[src/rtl/pushbutton_word_entry.sv]
// pushbutton_word_entry: assembles an N-bit word, MSB first, from debounced
// "0" and "1" push-buttons, and hands it to a consumer via valid/ack.
//
// Parameters:
//   N               word width (>= 2)
//   DEBOUNCE_CYCLES stable cycles required before a button level is accepted (>= 2)
//   ROLLING         0: fill-and-hold, bits arriving while full are ignored
//                   1: rolling, bits arriving while full shift in, oldest bit dropped
//
// Ports:
//   clk, reset        clock; synchronous active-high reset
//   btn_zero/btn_one  asynchronous buttons entering a 0 / a 1
//   btn_clear         asynchronous button discarding the partial word
//   btn_undo          asynchronous button removing the last bit
//                     (only when PUSHBUTTON_WORD_ENTRY_UNDO_EN is defined)
//   word_ack          single-cycle consumer acknowledge
//   word_out          assembled word (registered)
//   bit_count         number of valid bits, 0..N (registered)
//   word_valid        high while the word is full
//   conflict          one-cycle pulse when zero and one presses coincide
//
// Optional feature macro: PUSHBUTTON_WORD_ENTRY_UNDO_EN
module pushbutton_word_entry #(
  parameter int unsigned N               = 4,
  parameter int unsigned DEBOUNCE_CYCLES = 16,
  parameter int unsigned ROLLING         = 0
) (
  input  logic                     clk,
  input  logic                     reset,
  input  logic                     btn_zero,
  input  logic                     btn_one,
  input  logic                     btn_clear,
`ifdef PUSHBUTTON_WORD_ENTRY_UNDO_EN
  input  logic                     btn_undo,
`endif
  input  logic                     word_ack,
  output logic [N-1:0]             word_out,
  output logic [$clog2(N+1)-1:0]   bit_count,
  output logic                     word_valid,
  output logic                     conflict
);

  localparam int unsigned CNT_W     = $clog2(N + 1);
  localparam int unsigned DBC_W     = $clog2(DEBOUNCE_CYCLES);
  localparam int unsigned BTN_ZERO  = 0;
  localparam int unsigned BTN_ONE   = 1;
  localparam int unsigned BTN_CLEAR = 2;
`ifdef PUSHBUTTON_WORD_ENTRY_UNDO_EN
  localparam int unsigned BTN_UNDO  = 3;
  localparam int unsigned NB        = 4;
`else
  localparam int unsigned NB        = 3;
`endif

  typedef enum logic {
    FILLING = 1'b0,
    FULL    = 1'b1
  } state_e;

  logic [NB-1:0]    btn_raw;
  logic [NB-1:0]    s1_q, s2_q;
  logic [NB-1:0]    lvl_q, lvl_d;
  logic [NB-1:0]    lvl_dly_q;
  logic [NB-1:0]    pulse_q;
  logic [DBC_W-1:0] dbc_q [NB];
  logic [DBC_W-1:0] dbc_d [NB];

  state_e           state_q, state_d;
  logic [N-1:0]     word_q, word_d;
  logic [CNT_W-1:0] cnt_q, cnt_d;
  logic             conflict_q, conflict_d;

  logic             zero_p, one_p, clear_p;

`ifdef PUSHBUTTON_WORD_ENTRY_UNDO_EN
  logic             undo_p;
  assign btn_raw = {btn_undo, btn_clear, btn_one, btn_zero};
  assign undo_p  = pulse_q[BTN_UNDO];
`else
  assign btn_raw = {btn_clear, btn_one, btn_zero};
`endif

  assign zero_p  = pulse_q[BTN_ZERO];
  assign one_p   = pulse_q[BTN_ONE];
  assign clear_p = pulse_q[BTN_CLEAR];

  // Debounce: a differing level must persist DEBOUNCE_CYCLES compares to be accepted
  always_comb begin
    lvl_d = lvl_q;
    for (int i = 0; i < int'(NB); i++) begin
      dbc_d[i] = '0;
      if (s2_q[i] != lvl_q[i]) begin
        if (dbc_q[i] == DBC_W'(DEBOUNCE_CYCLES - 1)) begin
          lvl_d[i] = s2_q[i];
        end else begin
          dbc_d[i] = dbc_q[i] + DBC_W'(1);
        end
      end
    end
  end

  // Button front end: synchroniser, debounce state, registered rising-edge pulse
  always_ff @(posedge clk) begin
    if (reset) begin
      s1_q      <= '0;
      s2_q      <= '0;
      lvl_q     <= '0;
      lvl_dly_q <= '0;
      pulse_q   <= '0;
      for (int i = 0; i < int'(NB); i++) begin
        dbc_q[i] <= '0;
      end
    end else begin
      s1_q      <= btn_raw;
      s2_q      <= s1_q;
      lvl_q     <= lvl_d;
      lvl_dly_q <= lvl_q;
      pulse_q   <= lvl_q & ~lvl_dly_q;
      for (int i = 0; i < int'(NB); i++) begin
        dbc_q[i] <= dbc_d[i];
      end
    end
  end

  // Word FSM: one action per cycle, clear > ack > (undo) > conflict > bit
  always_comb begin
    word_d     = word_q;
    cnt_d      = cnt_q;
    conflict_d = 1'b0;
    if (clear_p) begin
      word_d = '0;
      cnt_d  = '0;
    end else if (word_ack && (state_q == FULL)) begin
      // A bit arriving with the ack starts the next word
      if (zero_p ^ one_p) begin
        word_d = N'(one_p);
        cnt_d  = CNT_W'(1);
      end else begin
        word_d = '0;
        cnt_d  = '0;
      end
`ifdef PUSHBUTTON_WORD_ENTRY_UNDO_EN
    end else if (undo_p) begin
      if (cnt_q != '0) begin
        word_d = word_q >> 1;
        cnt_d  = cnt_q - CNT_W'(1);
      end
      conflict_d = zero_p | one_p;
`endif
    end else if (zero_p && one_p) begin
      conflict_d = 1'b1;
    end else if (zero_p || one_p) begin
      if (cnt_q != CNT_W'(N)) begin
        word_d = {word_q[N-2:0], one_p};
        cnt_d  = cnt_q + CNT_W'(1);
      end else if (ROLLING != 0) begin
        word_d = {word_q[N-2:0], one_p};
      end
    end
    state_d = (cnt_d == CNT_W'(N)) ? FULL : FILLING;
  end

  always_ff @(posedge clk) begin
    if (reset) begin
      state_q    <= FILLING;
      word_q     <= '0;
      cnt_q      <= '0;
      conflict_q <= 1'b0;
    end else begin
      state_q    <= state_d;
      word_q     <= word_d;
      cnt_q      <= cnt_d;
      conflict_q <= conflict_d;
    end
  end

  assign word_out   = word_q;
  assign bit_count  = cnt_q;
  assign word_valid = (state_q == FULL);
  assign conflict   = conflict_q;

endmodule

[config.mk]
export PLATFORM = asap7
export DESIGN_NAME = pushbutton_word_entry
export DESIGN_NICKNAME = d
export VERILOG_FILES = /design/src/rtl/pushbutton_word_entry.sv
export SDC_FILE = /design/constraint.sdc
export NUM_CORES = 1
export LEC_CHECK = 0
export ABC_AREA = 1
export BUFFER_PORTS_ARGS = -buffer_cell BUFx3_ASAP7_75t_R
export CAP_MARGIN = 20
export CORE_UTILIZATION = 55
export CORNER = BC
export CTS_CLUSTER_DIAMETER = 5
export DETAILED_ROUTE_END_ITERATION = 6
export MAX_ROUTING_LAYER = M5
export PLACE_DENSITY = 0.74
export SYNTH_ARGS = -nofsm -noshare
export SYNTH_HDL_FRONTEND = slang
export SYNTH_SLANG_ARGS = --single-unit
[constraint.sdc]
# times in ps, capacitances in fF
create_clock -name clk -period 210 [get_ports clk]
set_input_delay 31.5 -clock clk [delete_from_list [all_inputs] [get_ports clk]]
set_output_delay 31.5 -clock clk [all_outputs]
set_load 5 [all_outputs]
==> impl_metrics.ini, run 1 <==
[place]
hpwl_um = 220
port_buffers = 14
gp_congestion = 0.521

[yosys]
synthTopCellsByArea = DFFHQNx1 47%, NOR2x1 12%, OAI21x1 7.8%
ys_warn_count = 2
syn_inst = 163
synth_top_area_cell = DFFHQNx1
avgSynthCellArea_um2 = 0.138
synth_cell_types = 21
synth_area_um2 = 22.5
ys_seq_area_share_pct = 46.8
synth_top_area_share_pct = 46.8
syn-num-nets = 169
ys_seq_elements = 36

[timing]
rsz0062_at_grt = false
fin_crit_sh_pct = 77.0
fmax_ghz = 6.19
tns_ps = 0
holdWs_ps = 7.99
fin_worst_skew_ps = 3.18
maxSlewViolCount = 0
setup_viol = 0
relSlewSlack_pct = 83.0
min_period_ps = 162
final-hold-violation-count = 0
worstMarginPinSlew_ps = 54.4

[detailed_routing]
ant_nets = 0
drt_pass1_iterations = 3
wl_per_cell_um = 1.15
wirelength_um = 267
detailroute.via_count = 1209
drc = 0
via_per_inst = 5.21
drt_iter0_drc = 9

[clock_tree]
clockBufferDepth = 2
clkSinkCount = 36
cts_resized = 0
h-tree-depth = 2
cts-buffers-inserted = 5
cts_root_buffer = BUFx2
clk_pin_slew_ps = 25
clk_latency_ps = 38
cts_tree = built

[floorplan]
initial_utilization_pct = 57.2
die_h_um = 8.39
io_pins = 15
die_w_um = 8.39
dieArea_um2 = 70.4
num_rows = 23
coreArea_um2 = 39.2

[critical_path]
r2r_start = pulse_q[0]
worstPathRequired_ps = 179
critPathLaunchType = register
crit_arrival_ps = 130
critPathLaunch = bit_count[0]
crit_type = reg -> out
path_max_fanout = 6
endpoint_kind = output pin

[run_status]
status = completed

[cells_and_area]
drive_gt1_share_pct = 30.6
num_antenna_cells = 0
fin_nets = 191
area_delta_synth_final_pct = 14.4
fillers = 216

[hold_path]
hp-class = in -> reg
hp-start = reset

[global_routing]
grt_use_total_pct = 7.29
grt_first_pass_wirelength_um = 486
grt_max_degree = 14
grt_pass1_vias = 1156
gr-total-overflow = 0

[pwr]
power_density_nw_per_um2 = 16400
vdd_ir_drop_max_v = 0.00421
p_leak_uw = 0.0152

[flow_run]
maxCapViolCount = 0
cells in the mapped netlist:
| master | n |
|---|---|
| AND2x2 | 11 |
| AND3x1 | 2 |
| AND3x2 | 1 |
| AO21x1 | 3 |
| AOI21x1 | 11 |
| BUFx3 | 1 |
| BUFx6f | 1 |
| DFFHQNx1 | 36 |
| INVx1 | 17 |
| INVx2 | 3 |
| INVx3 | 2 |
| NAND2x1 | 11 |
| NAND2x2 | 1 |
| NOR2x1 | 32 |
| NOR2x2 | 3 |
| NOR3x1 | 2 |
| OA21x2 | 4 |
| OAI21x1 | 15 |
| OR2x2 | 1 |
| XNOR2x2 | 5 |
| XOR2x2 | 1 |
through the flow:
| step | power (µW) | utilization [%] | worst slack (ps) | instance area [µm²] | std cells |
|---|---|---|---|---|---|
| after global routing | 434 | 65.4 | 41.8 | 25.7 | 232 |
| after global placement | 287 | 63.2 | 62.7 | 24.8 | 221 |
| after CTS | 426 | 65.1 | 46.8 | 25.5 | 230 |
| after detailed placement | 287 | 63.2 | 60.6 | 24.8 | 221 |
| final | 422 | 65.4 | 48.3 | 25.7 | 232 |
| after floorplan | 284 | - | 69.4 | 22.5 | 163 |
where the power goes:
part	switching (µW)	total, µW	internal [µW]
Combinational	8.66	16.6	7.89
Sequential	2.46	261	259
Clock	86.7	144	57.5
worst max-delay path, cell delays in order, from the launching register on:
cell	delay, ps
DFFHQNx1	60
INVx2	13
BUFx3	18
layout make-up:
type | instances | area [µm²] | share of cell area [%]
clock buffers | 7 | 0.598 | 2.33
clock inverters | 1 | 0.0729 | 0.284
inverters | 22 | 1.06 | 4.15
multi-input cells | 103 | 10.7 | 41.5
flip-flops and latches | 36 | 10.5 | 40.9
well taps | 46 | 1.34 | 5.22
repair buffers | 17 | 1.44 | 5.62
placed cells by master, fill, tap and decap left out, drive strengths merged:
master	instances
INV	23
OAI21	15
OR2	1
AO21	3
BUF	24
AND2	11
NOR2	35
DFFHQN	36
OA21	4
AND3	3
XNOR2	5
XOR2	1
NOR3	2
NAND2	12
AOI21	11
logic make-up after synthesis:
family	after synthesis	share of synthesized area [%]
AOI/OAI and AO/OA	33	16.5
and+or+nand+nor	64	26.7
xor gates and xnor gates	6	4.29
DFF	36	46.8
buffers and inverters	24	5.78
repair_timing:
action / CTS / global route
hold endpoints to repair: 1 / 2
setup buffers: 0 / 0
hold buffers: 1 / 2
sequential cells by signal, summed over array words and instances (netlist names):
register,cells
bit_count,3
word_valid,1
word_out,4
conflict,1
s1_q,3
dbc_q,12
s2_q,3
lvl_q,3
lvl_dly_q,3
pulse_q,3
metal layers:
layer | track usage (%) | vias to the layer above | share of wire, % | routed length (µm)
M1 | - | 546 | - | -
M5 | 2.21 | 0 | 3.0 | 8
M4 | 3.30 | 12 | 7.9 | 21
M7 | - | - | 0 | 0
M2 | 11.5 | 618 | 39 | 105
M6 | - | 0 | 0 | 0
M3 | 10.6 | 33 | 49 | 131
final timing paths:
path                       end  slack (ps)  cells past startpoint
setup / recovery  bit_count[0]          48                      2
hold / removal         s2_q[1]           8                      2
setup reg to reg    word_valid          67                      5
hold reg to reg        s2_q[2]          32                      1
No activity file was read; power rests on OpenSTA's default activity.
==> run 2: changes to the inputs <==
==> constraint.sdc (replaced) <==
# times in ps, capacitances in fF
create_clock -name clk -period 160 [get_ports clk]
set_input_delay 24 -clock clk [delete_from_list [all_inputs] [get_ports clk]]
set_output_delay 24 -clock clk [all_outputs]
set_load 5 [all_outputs]
==> impl_metrics.ini, run 2 (synthesis gave the netlist of run 1 again) <==
[floorplan]
die_h_um = 8.39
coreArea_um2 = 39.2
initial_utilization_pct = 57.2
dieArea_um2 = 70.4
io_pins = 15
num_rows = 23
die_w_um = 8.39

[detailed_routing]
ant_nets = 0
drt_pass1_iterations = 2
detailroute.via_count = 1258
drt_iter0_drc = 25
drc = 0
wirelength_um = 283
via_per_inst = 5.35
wl_per_cell_um = 1.20

[critical_path]
critPathLaunchType = register
r2r-end = word_out[2]
critPathSlowestCell = DFFHQNx1
crit_arrival_ps = 129
r2r_start = bit_count[1]
critPathLaunch = bit_count[0]
cp_num_buf_inv = 2
critical_path.top_delay_family = flip-flops
path_depth = 2
endpoint_kind = output pin
r2r_slack_ps = 18
worstPathRequired_ps = 136
cpPeakStageDelay_ps = 59
rr_worst_depth = 5
crit_path_cell_trace = INVx2 -> BUFx3
crit_type = reg -> out
path_max_fanout = 6
crit_path_end = bit_count[0]

[clock_tree]
clk_latency_ps = 37
clockBufferDepth = 2
h-tree-depth = 2
cts-buffers-inserted = 5
clk_pin_slew_ps = 23
post-cts-setup-buffers = 0
cts_root_buffer = BUFx2
clkSinkCount = 36
cts_tree = built

[timing]
relSlewSlack_pct = 83.3
fin_worst_skew_ps = 2.86
fmax_ghz = 6.53
setup_ws_ps = 6.91
maxSlewViolCount = 0
setup_viol = 0
worstMarginPinSlew_ps = 53.3
fin_crit_sh_pct = 95.7
rsz0062_at_grt = false
min_period_ps = 153
final-hold-violation-count = 0
tns_ps = 0

[global_routing]
grt_use_total_pct = 7.71
grt_pass1_vias = 1269
use_m3_pct = 12.2
gr-total-overflow = 0
grt_first_pass_wirelength_um = 518
grt_max_degree = 11
m2_usage_pct = 11.7
grt.busiest_layer = M3
m4_usage_pct = 2.52

[cells_and_area]
fin_util_pct = 66.1
final_cell_mix = 36 x DFFHQNx1, 32 x NOR2x1, 17 x INVx1, 17 x BUFx3, 15 x OAI21x1
num_antenna_cells = 0
drive_gt1_share_pct = 31.7
final_common_cell = DFFHQNx1
largest_reg_flops = 12
area_delta_synth_final_pct = 15.5
largest_register = dbc_q
finalNonFillerCells = 235
fin_nets = 195

[place]
hpwl_um = 232
post-place-ws_ps = 15.5
port_buffers = 14
dp_cells = 224
gp_congestion = 0.511

[pwr]
p_leak_uw = 0.0155
vdd_ir_drop_max_v = 0.00534
power_density_nw_per_um2 = 21000

[flow_run]
maxCapViolCount = 0

[hold_path]
min_path_cells = 3
hp-class = in -> reg

[run_status]
status = completed
-- run 2: changes by cell type in the layout (fill, tap and decap cells not counted) --
cell   delta
BUFx2     +1
INVx3     -1
BUFx3     +3
-- run 2: worst min path at each step --
stage	startpoint	endpoint	slack, ps
finish	btn_zero	s1_q[0]	7
global route	btn_zero	s1_q[0]	4
CTS	btn_zero	s1_q[0]	6
detailed placement	s1_q[0]	s2_q[0]	33
global placement	s1_q[1]	s2_q[1]	33
floorplan	btn_zero	s1_q[0]	26
-- run 2: cell type report --
type	instances	area, µm²
flip-flops and latches	36	10.5
clock buffers	7	0.598
multi-input cells	103	10.7
fillers	205	13.3
repair buffers	21	1.78
well taps	46	1.34
inverters	22	1.06
-- run 2: routing by layer --
metal | routed length, µm | vias up
M7 | 0 | -
M4 | 15 | 13
M3 | 146 | 27
M2 | 111 | 665
M5 | 9 | 0
M6 | 0 | 0
M1 | - | 553
-- run 2: timing repair --
action / 4_1_cts / 5_1_grt
hold endpoints to repair: 6 / 0
hold buffers: 4 / 0
gates resized for setup: 0 / 0
endpoints found under the setup margin: 0 / 0
-- run 2: tightest hold or removal path, stage by stage --
cell and delay [ps]:
BUFx2 11, BUFx3 11, AND2x2 12
-- run 2: per-stage QoR --
stage          hold WS [ps]  area, µm²  power, µW
2_1_floorplan          26.2       22.5        372
3_3_place_gp           32.8       25.0        378
3_5_place_dp           33.2       25.0        379
4_1_cts                6.19       25.9        549
5_1_grt                4.20       25.9        557
6_report               7.03       25.9        545
-- run 2: power by group --
part           total, µW  switching [µW]  internal [µW]
Clock                178             106           72.2
Combinational       24.6            12.6           12.0
Sequential           342            2.78            339
==> run 3: changes to the inputs <==
--- a/config.mk
+++ b/config.mk
@@ -8,8 +8,10 @@
 export ABC_AREA = 1
 export BUFFER_PORTS_ARGS = -buffer_cell BUFx3_ASAP7_75t_R
 export CAP_MARGIN = 20
+export CORE_ASPECT_RATIO = 1.2
 export CORE_UTILIZATION = 55
 export CORNER = BC
+export CTS_BUF_LIST = BUFx8_ASAP7_75t_R
 export CTS_CLUSTER_DIAMETER = 5
 export DETAILED_ROUTE_END_ITERATION = 6
 export MAX_ROUTING_LAYER = M5
==> impl_metrics.ini, run 3 (synthesis gave the netlist of run 1 again) <==
[global_routing]
gr-total-overflow = 0
grt_max_degree = 14
grt_first_pass_wirelength_um = 538
grt_pass1_vias = 1294
grt_use_total_pct = 7.93

[run_status]
status = completed

[timing]
min_period_ps = 148
setup_ws_ps = 12.2
final-hold-violation-count = 0
fmax_ghz = 6.77
worstMarginPinSlew_ps = 52.8
tns_ps = 0
maxSlewViolCount = 0
fin_worst_skew_ps = 2.17
relSlewSlack_pct = 83.5
fin_crit_sh_pct = 92.4
rsz0062_at_grt = false
setup_viol = 0

[critical_path]
endpoint_kind = output pin
critPathLaunchType = register
cpPeakStageDelay_ps = 58
worstPathRequired_ps = 136
cp_num_buf_inv = 2
r2r_start = pulse_q[0]
r2r-end = word_valid
crit_arrival_ps = 124
crit_type = reg -> out
critical_path.top_delay_family = flip-flops
r2r_slack_ps = 18
crit_path_cell_trace = INVx2 -> BUFx3
critPathSlowestCell = DFFHQNx1
path_max_fanout = 6
rr_worst_depth = 5

[hold_path]
hp-class = in -> reg
hp-start = reset
min_to = s2_q[0]
min_path_cells = 2

[pwr]
p_leak_uw = 0.0158
vdd_ir_drop_max_v = 0.0137
power_uw = 648
power_density_nw_per_um2 = 24600

[detailed_routing]
drt_pass1_iterations = 2
wl_per_cell_um = 1.24
drt_iter0_drc = 13
ant_nets = 0
via_per_inst = 5.16
wirelength_um = 296
drc = 0
detailroute.via_count = 1229

[clock_tree]
cts_tree = built
clk_pin_slew_ps = 12
clkSinkCount = 36
post-cts-setup-buffers = 0
clockBufferDepth = 2
cts-buffers-inserted = 5
cts_root_buffer = BUFx8
h-tree-depth = 2
clk_latency_ps = 36
cts_resized = 0

[cells_and_area]
final_cell_mix = 36 x DFFHQNx1, 32 x NOR2x1, 17 x INVx1, 16 x BUFx3, 15 x OAI21x1
area_delta_synth_final_pct = 17.5
largest_register = dbc_q
final_common_cell = DFFHQNx1
largest_reg_flops = 12
design_area_um2 = 26.4
finalNonFillerCells = 238
fin_nets = 193
num_antenna_cells = 0
drive_gt1_share_pct = 31.4

[floorplan]
die_w_um = 7.83
die_h_um = 9.00
initial_utilization_pct = 57.6
dieArea_um2 = 70.5
io_pins = 15
coreArea_um2 = 39.0
num_rows = 25

[place]
port_buffers = 14
hpwl_um = 234
place_area_um2 = 25.1
gp_congestion = 0.531
post-place-ws_ps = 13.9
dp_cells = 227

[flow_run]
maxCapViolCount = 0
-- run 3: layout make-up --
| cell class | count | area (µm²) |
|---|---|---|
| clock buffers | 5 | 0.875 |
| flip-flops and latches | 36 | 10.5 |
| repair buffers | 19 | 1.62 |
| fillers | 216 | 12.6 |
| inverters | 22 | 1.06 |
| multi-input cells | 103 | 10.7 |
| well taps | 50 | 1.46 |
| clock inverters | 3 | 0.219 |
-- run 3: worst max-delay path by stage --
stage / from / end / cells past startpoint
global placement: pulse_q[0] / word_valid / 5
detailed placement: dbc_q[0][0] / dbc_q[0][2] / 5
CTS: bit_count[0] / bit_count[0] / 2
finish: bit_count[0] / bit_count[0] / 2
global route: bit_count[0] / bit_count[0] / 2
floorplan: pulse_q[0] / word_valid / 5
-- run 3: per-layer routing --
metal  track usage [%]  routed length, µm
M6                   -                  0
M5                2.66                 10
M4                2.56                 16
M7                   -                  0
M2                10.9                107
M3                13.4                161
-- run 3: through the flow --
step | utilization [%] | hold slack (ps)
global placement | 64.3 | 33.1
floorplan | - | 26.2
global route | 67.7 | 5.18
CTS | 67.7 | 5.48
finish | 67.7 | 5.50
detailed placement | 64.3 | 33.5
-- run 3: timing repair --
action | in CTS | in global routing
endpoints found under the hold margin | 3 | 0
hold buffers | 3 | 0
setup endpoints to repair | 0 | 0
-- run 3: report_power, final --
part	leakage [µW]	total, µW	internal [µW]	switching (µW)
registers	0.00592	346	343	3.09
clock network	0.000908	279	150	128
logic	0.00902	23.4	11.3	12.1
total	0.0158	648	504	143
